[src/rtl/mdu_pkg.sv]
// Shared types and constants for the iterative multiply/divide unit.
package mdu_pkg;

  localparam int MDU_WIDTH      = 32;
  localparam int MDU_ITERATIONS = 32;
  localparam int MDU_CNT_W      = $clog2(MDU_ITERATIONS);

  typedef enum logic [2:0] {
    READ_HI            = 3'd0,
    READ_LO            = 3'd1,
    WRITE_HI           = 3'd2,
    WRITE_LO           = 3'd3,
    START_SIGNED_MUL   = 3'd4,
    START_UNSIGNED_MUL = 3'd5,
    START_SIGNED_DIV   = 3'd6,
    START_UNSIGNED_DIV = 3'd7
  } mdu_operation_t;

  typedef enum logic [1:0] {
    IDLE = 2'd0,
    RUN  = 2'd1,
    FIX  = 2'd2
  } mdu_state_t;

  // Two's-complement negate when neg is set; used for magnitudes and sign fix-up.
  function automatic logic [MDU_WIDTH-1:0] cond_neg(input logic [MDU_WIDTH-1:0] v,
                                                    input logic neg);
    return neg ? (~v + 1'b1) : v;
  endfunction

endpackage

[src/rtl/iterative_mdu_if.sv]
// Request/response bundle between the EX stage (master) and the MDU (slave).
interface iterative_mdu_if;
  import mdu_pkg::*;

  // Handshake: a state-changing request is taken on a rising edge with start=1
  // and busy=0; start while busy=1 is dropped. Reads are combinational and never
  // need start. busy is a registered output.
  logic [MDU_WIDTH-1:0] operand1;
  logic [MDU_WIDTH-1:0] operand2;
  mdu_operation_t       operation;
  logic                 start;
  logic                 busy;
  logic [MDU_WIDTH-1:0] dataRead;
  mdu_state_t           dbg_state;

  modport master (
    output operand1, operand2, operation, start,
    input  busy, dataRead, dbg_state
  );

  modport slave (
    input  operand1, operand2, operation, start,
    output busy, dataRead, dbg_state
  );
endinterface

[src/rtl/mdu_step.sv]
// One radix-2 iteration: shift-add multiply or restoring-divide step.
module mdu_step
  import mdu_pkg::*;
(
  input  logic [2*MDU_WIDTH-1:0] acc_i,
  input  logic [MDU_WIDTH-1:0]   operand_i,
  input  logic [MDU_WIDTH-1:0]   source_i,
  input  logic                   is_div_i,
  input  logic [MDU_CNT_W-1:0]   index_i,
  output logic [2*MDU_WIDTH-1:0] acc_o,
  output logic                   qbit_o
);

  logic                   src_bit;
  logic [2*MDU_WIDTH-1:0] addend;
  logic [MDU_WIDTH:0]     trial;
  logic [MDU_WIDTH:0]     diff;

  always_comb begin
    src_bit = source_i[index_i];
    addend  = {{MDU_WIDTH{1'b0}}, operand_i} << index_i;
    // Partial remainder is always below the divisor, so the shifted trial fits 33 bits.
    trial   = {acc_i[MDU_WIDTH-1:0], src_bit};
    diff    = trial - {1'b0, operand_i};
    acc_o   = acc_i;
    qbit_o  = 1'b0;
    if (is_div_i) begin
      if (trial >= {1'b0, operand_i}) begin
        acc_o  = {{(MDU_WIDTH-1){1'b0}}, diff};
        qbit_o = 1'b1;
      end else begin
        acc_o  = {{(MDU_WIDTH-1){1'b0}}, trial};
      end
    end else if (src_bit) begin
      acc_o = acc_i + addend;
    end
  end

endmodule

[src/rtl/iterative_mdu.sv]
// HI/LO owner with a 32-iteration multiply/divide engine; busy stalls the pipeline.
module iterative_mdu
  import mdu_pkg::*;
#(
  parameter int WIDTH = MDU_WIDTH
) (
  input  logic            clock,
  input  logic            reset,
  iterative_mdu_if.slave  mdu
);

  mdu_state_t             state_q, state_d;
  logic [MDU_CNT_W-1:0]   count_q, count_d;
  logic                   busy_q, busy_d;
  logic                   is_div_q, is_div_d;
  logic                   sign1_q, sign1_d;
  logic                   sign2_q, sign2_d;
  logic [WIDTH-1:0]       opa_q, opa_d;
  logic [WIDTH-1:0]       opb_q, opb_d;
  logic [2*WIDTH-1:0]     acc_q, acc_d;
  logic [WIDTH-1:0]       quot_q, quot_d;
  logic [WIDTH-1:0]       hi_q, hi_d;
  logic [WIDTH-1:0]       lo_q, lo_d;

  logic [2*WIDTH-1:0]     step_acc;
  logic                   step_qbit;
  logic [WIDTH-1:0]       step_operand;
  logic [WIDTH-1:0]       step_source;
  logic [MDU_CNT_W-1:0]   step_index;
  logic [2*WIDTH-1:0]     prod_fix;
  logic [WIDTH-1:0]       quot_fix;
  logic [WIDTH-1:0]       rem_fix;
  logic                   accept;
  logic                   is_signed_op;

  // Multiply consumes multiplier bits LSB-first; divide consumes dividend bits MSB-first.
  assign step_operand = is_div_q ? opb_q : opa_q;
  assign step_source  = is_div_q ? opa_q : opb_q;
  assign step_index   = is_div_q ? (MDU_CNT_W'(MDU_ITERATIONS - 1) - count_q) : count_q;

  mdu_step u_step (
    .acc_i     (acc_q),
    .operand_i (step_operand),
    .source_i  (step_source),
    .is_div_i  (is_div_q),
    .index_i   (step_index),
    .acc_o     (step_acc),
    .qbit_o    (step_qbit)
  );

  assign accept       = mdu.start && !busy_q;
  assign is_signed_op = (mdu.operation == START_SIGNED_MUL) ||
                        (mdu.operation == START_SIGNED_DIV);

  always_comb begin
    prod_fix = (sign1_q ^ sign2_q) ? (~acc_q + 1'b1) : acc_q;
    quot_fix = cond_neg(quot_q, sign1_q ^ sign2_q);
    rem_fix  = cond_neg(acc_q[WIDTH-1:0], sign1_q);
  end

  always_comb begin
    state_d  = state_q;
    count_d  = count_q;
    busy_d   = busy_q;
    is_div_d = is_div_q;
    sign1_d  = sign1_q;
    sign2_d  = sign2_q;
    opa_d    = opa_q;
    opb_d    = opb_q;
    acc_d    = acc_q;
    quot_d   = quot_q;
    hi_d     = hi_q;
    lo_d     = lo_q;
    case (state_q)
      IDLE: begin
        if (accept) begin
          case (mdu.operation)
            WRITE_HI: hi_d = mdu.operand1;
            WRITE_LO: lo_d = mdu.operand1;
            START_SIGNED_MUL, START_UNSIGNED_MUL,
            START_SIGNED_DIV, START_UNSIGNED_DIV: begin
              sign1_d  = is_signed_op && mdu.operand1[WIDTH-1];
              sign2_d  = is_signed_op && mdu.operand2[WIDTH-1];
              opa_d    = cond_neg(mdu.operand1, is_signed_op && mdu.operand1[WIDTH-1]);
              opb_d    = cond_neg(mdu.operand2, is_signed_op && mdu.operand2[WIDTH-1]);
              is_div_d = (mdu.operation == START_SIGNED_DIV) ||
                         (mdu.operation == START_UNSIGNED_DIV);
              acc_d    = '0;
              quot_d   = '0;
              count_d  = '0;
              busy_d   = 1'b1;
              state_d  = RUN;
            end
            default: ;
          endcase
        end
      end
      RUN: begin
        acc_d   = step_acc;
        quot_d  = {quot_q[WIDTH-2:0], step_qbit};
        count_d = count_q + 1'b1;
        if (count_q == MDU_CNT_W'(MDU_ITERATIONS - 1)) begin
          state_d = FIX;
        end
      end
      FIX: begin
        // Divide by zero and the most-negative/-1 case fall out of the plain loop.
        if (is_div_q) begin
          hi_d = rem_fix;
          lo_d = quot_fix;
        end else begin
          hi_d = prod_fix[2*WIDTH-1:WIDTH];
          lo_d = prod_fix[WIDTH-1:0];
        end
        busy_d  = 1'b0;
        state_d = IDLE;
      end
      default: begin
        busy_d  = 1'b0;
        state_d = IDLE;
      end
    endcase
  end

  always_ff @(posedge clock or posedge reset) begin
    if (reset) begin
      state_q  <= IDLE;
      count_q  <= '0;
      busy_q   <= 1'b0;
      is_div_q <= 1'b0;
      sign1_q  <= 1'b0;
      sign2_q  <= 1'b0;
      opa_q    <= '0;
      opb_q    <= '0;
      acc_q    <= '0;
      quot_q   <= '0;
      hi_q     <= '0;
      lo_q     <= '0;
    end else begin
      state_q  <= state_d;
      count_q  <= count_d;
      busy_q   <= busy_d;
      is_div_q <= is_div_d;
      sign1_q  <= sign1_d;
      sign2_q  <= sign2_d;
      opa_q    <= opa_d;
      opb_q    <= opb_d;
      acc_q    <= acc_d;
      quot_q   <= quot_d;
      hi_q     <= hi_d;
      lo_q     <= lo_d;
    end
  end

  always_comb begin
    case (mdu.operation)
      READ_HI: mdu.dataRead = hi_q;
      READ_LO: mdu.dataRead = lo_q;
      default: mdu.dataRead = '0;
    endcase
  end

  assign mdu.busy      = busy_q;
  assign mdu.dbg_state = state_q;

endmodule

[src/flat_wrapper.sv]
// flat-port wrapper written by rule: the top's interface ports become plain ports
module iterative_mdu_flat import mdu_pkg::*;
#(
  parameter int WIDTH = MDU_WIDTH
)
  (clock, reset, mdu_operand1, mdu_operand2, mdu_operation, mdu_start, mdu_busy, mdu_dataRead, mdu_dbg_state);
  iterative_mdu_if mdu_i ();
  input  logic clock;
  input  logic reset;
  input wire logic [$bits(mdu_i.operand1)-1:0] mdu_operand1;
  input wire logic [$bits(mdu_i.operand2)-1:0] mdu_operand2;
  input wire logic [$bits(mdu_i.operation)-1:0] mdu_operation;
  input wire logic [$bits(mdu_i.start)-1:0] mdu_start;
  output wire logic [$bits(mdu_i.busy)-1:0] mdu_busy;
  output wire logic [$bits(mdu_i.dataRead)-1:0] mdu_dataRead;
  output wire logic [$bits(mdu_i.dbg_state)-1:0] mdu_dbg_state;
  assign mdu_i.operand1 = mdu_operand1;
  assign mdu_i.operand2 = mdu_operand2;
  assign mdu_i.operation = mdu_operation;
  assign mdu_i.start = mdu_start;
  assign mdu_busy = mdu_i.busy;
  assign mdu_dataRead = mdu_i.dataRead;
  assign mdu_dbg_state = mdu_i.dbg_state;
  iterative_mdu #(.WIDTH(WIDTH)) u_core (.clock(clock), .reset(reset), .mdu(mdu_i));
endmodule
[config.mk]
export PLATFORM = asap7
export DESIGN_NAME = iterative_mdu_flat
export DESIGN_NICKNAME = d
export VERILOG_FILES = /design/src/rtl/mdu_pkg.sv /design/src/rtl/iterative_mdu_if.sv /design/src/rtl/mdu_step.sv /design/src/rtl/iterative_mdu.sv /design/src/flat_wrapper.sv
export SDC_FILE = /design/constraint.sdc
export NUM_CORES = 1
export LEC_CHECK = 0
export BUFFER_PORTS_ARGS = -buffer_cell BUFx4_ASAP7_75t_R
export CAP_MARGIN = 15
export CORE_MARGIN = 1
export CORE_UTILIZATION = 49
export CORNER = TC
export CTS_BUF_LIST = BUFx2_ASAP7_75t_R
export CTS_CLUSTER_SIZE = 20
export DETAILED_ROUTE_END_ITERATION = 8
export PLACE_DENSITY = 0.67
export SLEW_MARGIN = 5
export SYNTH_ARGS = -nofsm -noshare
export SYNTH_HDL_FRONTEND = slang
export SYNTH_HIERARCHICAL = 1
export SYNTH_MINIMUM_KEEP_SIZE = 0
export SYNTH_SLANG_ARGS = --single-unit
[constraint.sdc]
# times in ps, capacitances in fF
create_clock -name clock -period 1070 [get_ports clock]
set_input_delay 107 -clock clock [delete_from_list [all_inputs] [get_ports clock]]
set_output_delay 107 -clock clock [all_outputs]
set_load 2 [all_outputs]
==> out/summary.json, run 1 <==
{
  "synth_seq_cells": 235,
  "die-area_um2": 1110,
  "max-clock-path-buffers": 3,
  "final.setup_skew_ps": 12.4,
  "grt.total_usage": 0.156,
  "post_synth_main_area_contributors": "DFFASRHQNx1 (18%), XNOR2x2 (7.6%), OA21x2 (7.6%)",
  "gpl.final_weighted_congestion": 0.665,
  "area_delta_synth_final_pct": 3.13,
  "cts_hold_repair.buffers": 0,
  "regToRegSetupSlack_ps": 128,
  "violated_checks": "slew limit",
  "ys_async_sr_fraction": 1.00,
  "start_util": 0.496,
  "routed_length_on_m3_um": 7450,
  "fin_setup_tns_ps": 0,
  "timing.critical_path.arrival_ps": 1045,
  "routed_wirelength_um": 15200,
  "maxCapViolations": 0,
  "post_synth_design_cell_area_um2": 482,
  "detailroute.via_count": 41998,
  "via_count_of_the_first_global_routing_pass": 34900,
  "grt-ovfl-total": 0,
  "core-area_um2": 972,
  "critical_path.max_fanout": 48,
  "grt_first_pass_wirelength_um": 21400,
  "timing.critical_path.required_ps": 1173,
  "cts-htree-levels": 2,
  "synth.top_cell.area_share": 0.185,
  "cts_post_setup_buffers_inserted": 0,
  "critPathLaunch": "u_core/is_div_q$_DFFE_PP0P_",
  "net_count_final": 4188,
  "grt_setup_unrepaired": "false",
  "synth.yosys.warnings": 34,
  "avgSynthCellArea_um2": 0.120,
  "grt_start_max_net_pins": 122,
  "final.min_clock_period_ps": 942,
  "die_h_um": 33.4,
  "wl_per_cell_um": 3.42,
  "numPortBuffers": 104,
  "hold-worst-slack_ps": 17.2,
  "achievable-frequency_mhz": 1060,
  "clk_transition_reported_paths_ps": 25,
  "boundaryPins": 105,
  "detail_route.iter0.violations": 1308,
  "worstReg2RegStart": "u_core/is_div_q$_DFFE_PP0P_",
  "worst-slew-pin-transition_ps": 325,
  "post_cts.resized_instances": 0,
  "drive_above_1_share": 0.369,
  "placementRows": 115,
  "post_synthesis_instance_total": 4005,
  "amount_of_wire_on_m4_after_detailed_routing_um": 2050,
  "finalCritPeriodShare": 0.881,
  "dieWidth_um": 33.4,
  "drcViolationCount": 0,
  "status": "finished, violations left",
  "cts-buffers-inserted": 44,
  "antenna_violating_nets_post_route": 0,
  "drtPass1Iterations": 4,
  "timing.final.setup_violations": 0,
  "setup_crit_path_kind": "reg -> reg",
  "root_buffer": "BUFx2",
  "layout.cells.most_common_list": "OA21x2 (357), NAND2x1 (305), INVx1 (269)",
  "finalHoldViolations": 0,
  "insertion_delay_ps": 115,
  "vias_per_cell": 9.47,
  "final_common_cell": "OA21x2",
  "wirelength_m2_um": 5110,
  "end_kind": "flop",
  "synth_area_leader_cell": "DFFASRHQNx1",
  "critical_path.startpoint_type": "flop",
  "timing.final.max_slew_violations": 19,
  "synth_ff_type": "DFFASRHQNx1",
  "netlist-cell-type-count": 50,
  "hold_path_class": "in -> async",
  "maxSlewHeadroom": -0.0170,
  "cts_num_sinks": 235,
  "insertedDiodeCount": 0,
  "cts_tree": "built",
  "synth_seq_area_share": 0.185,
  "dp_hpwl_um": 11700
}
[layer usage]
metal,track usage,up-vias,part of all wire
M1,-,14637,-
M2,0.355,23466,0.34
M3,0.319,3505,0.49
M4,0.0479,370,0.14
M5,0.0354,16,0.034
M6,0.00116,4,0.00092
M7,0,-,0.00066
[synth_stat cells (12+ instances only)]
cell type and number:
OA21x2 357, NAND2x1 305, BUFx2 290, INVx1 275, OR3x1 250, DFFASRHQNx1 235
AO21x1 228, XNOR2x2 228, AND3x1 194, AND2x2 176, OA211x2 152, AND4x1 115
OR2x2 115, NOR2x1 114, OAI21x1 98, MAJx2 88, AOI21x1 80, AO32x1 79
OR4x1 76, OAI22x1 73, XOR2x2 66, AO22x1 43, AOI211x1 39, OA31x2 38
AND5x1 35, AOI22x1 31, NOR3x1 31, OR5x1 30, AO31x2 25, AO221x1 21
BUFx3 19, NAND3x1 18, OA33x2 13, AO211x2 12, AOI221x1 12
[registers in the layout, summed over array words and instances, names as in the netlist, 2 cells and up]
signal and count:
u_core/acc_q 64, u_core/hi_q 32, u_core/lo_q 32, u_core/opa_q 32
u_core/opb_q 32, u_core/quot_q 32, u_core/count_q 5, u_core/mdu.dbg_state 2
[per-stage QoR]
step	util	instances	instance area, µm²	setup WS (ps)
after floorplan	-	4239	492	75.9
after global placement	0.506	4359	492	158
after detailed placement	0.506	4359	492	151
after CTS	0.511	4433	497	143
after global routing	0.511	4433	497	103
final	0.511	4433	497	128
[kinds of logic (layout without fill, tap and decap cells)]
kind of cell	count (synthesis)	after routing	share of synthesized area
simple gates	1463	1463	0.284
buf+inv	594	500	0.0755
flops	235	235	0.185
compound gates	1323	1323	0.331
fa+ha+maj	89	89	0.0244
xor+xnor	300	300	0.100
other cells	1	235	0.0000908
[worst max-delay path: stages (launching register included)]
cell         delay [ps]
DFFASRHQNx1          88
BUFx6f               48
XOR2x2               76
INVx1                45
BUFx3                52
AND2x2               67
AOI221x1             60
AO32x1               71
XNOR2x1              42
OR4x1                43
AO211x2              26
OA211x2              32
AO22x2               34
OA31x2               34
OR4x1                38
OA211x2              42
OA211x2              40
OR4x1                34
AO32x1               32
[path summary, 6_finish.rpt]
kind,end,cells after the start
max in group asynchronous,u_core/hi_q[30]$_DFFE_PP0P_,3
min in group clock,u_core/opb_q[31]$_DFFE_PP0P_,3
worst max-delay path,u_core/acc_q[52]$_DFFE_PP0P_,18
worst max register to register,u_core/acc_q[52]$_DFFE_PP0P_,18
worst min register to register,u_core/quot_q[31]$_DFFE_PP0P_,1
worst min-delay path,u_core/opb_q[5]$_DFFE_PP0P_,2
[final cells by class]
| class | count | area (µm²) |
|---|---|---|
| Clock inverter | 12 | 0.802 |
| Multi-Input combinational cell | 3175 | 356 |
| Fill cell | 5479 | 475 |
| Timing Repair Buffer | 150 | 15.3 |
| Sequential cell | 235 | 89.1 |
| Tie cell | 235 | 10.3 |
| Clock buffer | 62 | 4.52 |
| Inverter | 276 | 12.2 |
| Tap cell | 288 | 8.40 |
Power of run 1 is left out: the tool's default activity adds up to more than one toggle a clock period on the data nets, which glitch-free logic cannot reach.
==> inputs of run 2 (changes only) <==
RECOVER_POWER = 100   (was default)
==> out/summary.json, run 2 (synthesis gave the netlist of run 1 again) <==
{
  "timing.final.setup_violations": {"value": 0, "change": "unchanged"},
  "grt-ovfl-total": {"value": 0, "change": "unchanged"},
  "numPortBuffers": {"value": 104, "change": "unchanged"},
  "cts_num_sinks": {"value": 235, "change": "unchanged"},
  "critical_path.max_fanout": {"value": 40, "change": "was 48"},
  "cts-htree-levels": {"value": 2, "change": "unchanged"},
  "hold_path_class": {"value": "in -> reg", "change": "was in -> async"},
  "routed_wirelength": {"value": 15100, "unit": "µm", "change": "was 15200 µm"},
  "die_h": {"value": 33.4, "unit": "µm", "change": "unchanged"},
  "final_cells": {"value": 4433, "change": "unchanged"},
  "detailroute.via_count": {"value": 42090, "change": "was 41998"},
  "boundaryPins": {"value": 105, "change": "unchanged"},
  "drive_above_1_share": {"value": 0.367, "change": "was 0.369"},
  "wl_per_cell": {"value": 3.41, "unit": "µm", "change": "was 3.42 µm"},
  "clk_transition_reported_paths": {"value": 29, "unit": "ps", "change": "was 25 ps"},
  "grt.total_usage": {"value": 0.156, "change": "unchanged"},
  "net_count_final": {"value": 4188, "change": "unchanged"},
  "timing.final.max_slew_violations": {"value": 452, "change": "was 19"},
  "start_util": {"value": 0.496, "change": "unchanged"},
  "path_common_cell": "AO21x1",
  "ff2ff_path_depth": {"value": 21, "change": "was 18"},
  "setup_crit_path_kind": {"value": "reg -> reg", "change": "unchanged"},
  "critPathSlowestCell": {"value": "INVx1", "change": "was DFFASRHQNx1"},
  "finalCritPeriodShare": {"value": 0.911, "change": "was 0.881"},
  "via_count_of_the_first_global_routing_pass": {"value": 34900, "change": "unchanged"},
  "layout.cells.most_common_list": {"value": "OA21x2 (357), NAND2x1 (305), INVx1 (273)", "change": "was OA21x2 (357), NAND2x1 (305), INVx1 (269)"},
  "gpl.final_weighted_congestion": {"value": 0.665, "change": "unchanged"},
  "insertion_delay": {"value": 115, "unit": "ps", "change": "about the same"},
  "r2r-end": {"value": "u_core/acc_q[31]$_DFFE_PP0P_", "change": "was u_core/acc_q[52]$_DFFE_PP0P_"},
  "slowest_delay": {"value": 152, "unit": "ps", "change": "was 88 ps"},
  "final_common_cell": {"value": "OA21x2", "change": "unchanged"},
  "max-clock-path-buffers": {"value": 3, "change": "unchanged"},
  "worst_hold_path.endpoint": "u_core/opb_q[31]$_DFFE_PP0P_",
  "post_cts.resized_instances": {"value": 0, "change": "unchanged"},
  "largest_reg_flops": {"value": 64, "change": "unchanged"},
  "drcViolationCount": {"value": 0, "change": "unchanged"},
  "grt_start_max_net_pins": {"value": 122, "change": "unchanged"},
  "grt_setup_unrepaired": {"value": "false", "change": "unchanged"},
  "maxCapViolations": {"value": 2, "change": "was 0"},
  "timing.critical_path.required": {"value": 1162, "unit": "ps", "change": "was 1173 ps"},
  "final.setup_skew": {"value": 13.0, "unit": "ps", "change": "was 12.4 ps"},
  "dp_cells": {"value": 4359, "change": "unchanged"},
  "hold_path_startpoint": "mdu_operand2[31]",
  "largest_register": {"value": "u_core/acc_q", "change": "unchanged"},
  "regToRegSetupSlack": {"value": 95, "unit": "ps", "change": "was 128 ps"},
  "fin_setup_tns": {"value": 0, "unit": "ps", "change": "unchanged"},
  "detail_route.iter0.violations": {"value": 1308, "change": "unchanged"},
  "worstReg2RegStart": {"value": "u_core/is_div_q$_DFFE_PP0P_", "change": "unchanged"},
  "maxSlewHeadroom": {"value": -0.939, "change": "was -0.0170"},
  "cts_tree": {"value": "built", "change": "unchanged"},
  "core-area": {"value": 972, "unit": "µm²", "change": "unchanged"},
  "dieWidth": {"value": 33.4, "unit": "µm", "change": "unchanged"},
  "dp_hpwl": {"value": 11700, "unit": "µm", "change": "unchanged"},
  "insertedDiodeCount": {"value": 0, "change": "unchanged"},
  "place_area": {"value": 492, "unit": "µm²", "change": "unchanged"},
  "drtPass1Iterations": {"value": 5, "change": "was 4"},
  "die-area": {"value": 1110, "unit": "µm²", "change": "unchanged"},
  "cts_post_setup_buffers_inserted": {"value": 0, "change": "unchanged"},
  "final.min_clock_period": {"value": 975, "unit": "ps", "change": "was 942 ps"},
  "antenna_violating_nets_post_route": {"value": 0, "change": "unchanged"},
  "status": {"value": "finished, violations left", "change": "unchanged"},
  "end_kind": {"value": "flop", "change": "unchanged"},
  "final.fill_count": {"value": 5484, "change": "was 5479"},
  "hold-worst-slack": {"value": 23.3, "unit": "ps", "change": "was 17.2 ps"},
  "critical_path.cell_chain": {"value": "INVx1 -> OA21x2 -> NAND2x1 -> OA33x2 -> FAx1 -> INVx1 -> MAJx2 -> MAJx2 -> OA21x2 -> AO21x1 -> AO21x1 -> AO21x1 -> AO211x2 -> AO21x1 -> NOR2x1 -> BUFx2 -> OR5x1 -> AND3x1 -> XNOR2x2 -> AOI21x1 -> AO32x1", "change": "was BUFx6f -> XOR2x2 -> INVx1 -> BUFx3 -> AND2x2 -> AOI221x1 -> AO32x1 -> XNOR2x1 -> OR4x1 -> AO211x2 -> OA211x2 -> AO22x2 -> OA31x2 -> OR4x1 -> OA211x2 -> OA211x2 -> OR4x1 -> AO32x1"},
  "hold_path_depth": 3,
  "final_design_area_no_fill": {"value": 496, "unit": "µm²", "change": "was 497 µm²"},
  "violated_checks": {"value": "capacitance limit, slew limit", "change": "was slew limit"},
  "grt_first_pass_wirelength": {"value": 21400, "unit": "µm", "change": "unchanged"},
  "worst_path_dominant_cell_family": {"value": "compound AO/OA/AOI/OAI gates", "change": "unchanged"},
  "root_buffer": {"value": "BUFx2", "change": "unchanged"},
  "placementRows": {"value": 115, "change": "unchanged"},
  "worst-slew-pin-transition": {"value": 620, "unit": "ps", "change": "was 325 ps"},
  "cts-buffers-inserted": {"value": 44, "change": "unchanged"},
  "timing.critical_path.arrival": {"value": 1067, "unit": "ps", "change": "was 1045 ps"},
  "critical_path.startpoint_type": {"value": "flop", "change": "unchanged"},
  "vias_per_cell": {"value": 9.49, "change": "was 9.47"},
  "achievable-frequency": {"value": 1030, "unit": "MHz", "change": "was 1060 MHz"},
  "area_delta_synth_final": {"value": 2.99, "unit": "%", "change": "was 3.13%"},
  "finalHoldViolations": {"value": 0, "change": "unchanged"},
  "cts_hold_repair.buffers": {"value": 0, "change": "unchanged"},
  "cp_num_buf_inv": {"value": 3, "change": "unchanged"}
}
-- run 2: cell types whose count changed in the layout (fill, tap and decap cells not counted), moves of 2 or more --
cell,before,now
BUFx2,62,80
BUFx3,35,22
BUFx6f,11,6
INVx1,269,273
INVx2,14,12
INVx4,2,0
-- run 2: per-stage QoR --
stage | util | worst slack, ps
floorplan | - | 75.9
global placement | 0.506 | 158
detailed placement | 0.506 | 151
CTS | 0.511 | 143
global route | 0.510 | 71.8
finish | 0.510 | 95.2
-- run 2: worst max path at each step --
stage                                start                           end  slack, ps  cells after the start
3_5_place_dp   u_core/is_div_q$_DFFE_PP0P_  u_core/acc_q[52]$_DFFE_PP0P_        151                     18
4_1_cts        u_core/is_div_q$_DFFE_PP0P_  u_core/acc_q[52]$_DFFE_PP0P_        143                     18
6_report       u_core/is_div_q$_DFFE_PP0P_  u_core/acc_q[31]$_DFFE_PP0P_         95                     21
3_3_place_gp   u_core/is_div_q$_DFFE_PP0P_  u_core/acc_q[52]$_DFFE_PP0P_        158                     18
2_1_floorplan  u_core/is_div_q$_DFFE_PP0P_  u_core/acc_q[21]$_DFFE_PP0P_         76                     32
5_1_grt        u_core/is_div_q$_DFFE_PP0P_  u_core/acc_q[31]$_DFFE_PP0P_         72                     24
-- run 2: per-layer routing --
metal / track usage / up-vias / wire length (µm)
M2: 0.355 / 23426 / 5040
M5: 0.0354 / 20 / 526
M3: 0.319 / 3626 / 7430
M6: 0.00116 / 0 / 28
M7: 0 / - / 0
M4: 0.0479 / 380 / 2100
M1: - / 14638 / -
-- run 2: worst register-to-register path, stage delays in order (launching register included) --
cell	delay (ps)
DFFASRHQNx1	80
INVx1	152
OA21x2	90
NAND2x1	18
OA33x2	52
FAx1	34
INVx1	18
MAJx2	31
MAJx2	33
OA21x2	28
AO21x1	33
AO21x1	28
AO21x1	29
AO211x2	28
AO21x1	32
NOR2x1	13
BUFx2	100
OR5x1	53
AND3x1	27
XNOR2x2	37
AOI21x1	11
AO32x1	29
-- run 2: area by class of cell --
class	count	area, µm²	area share
clock inverters	12	0.802	0.00162
tie cells	235	10.3	0.0207
inverters	276	12.1	0.0244
flip-flops and latches	235	89.1	0.179
clock buffers	62	4.52	0.00911
multi-input cells	3175	356	0.718
well taps	288	8.40	0.0169
repair buffers	150	14.7	0.0297
Power of run 2 is left out for the same reason.
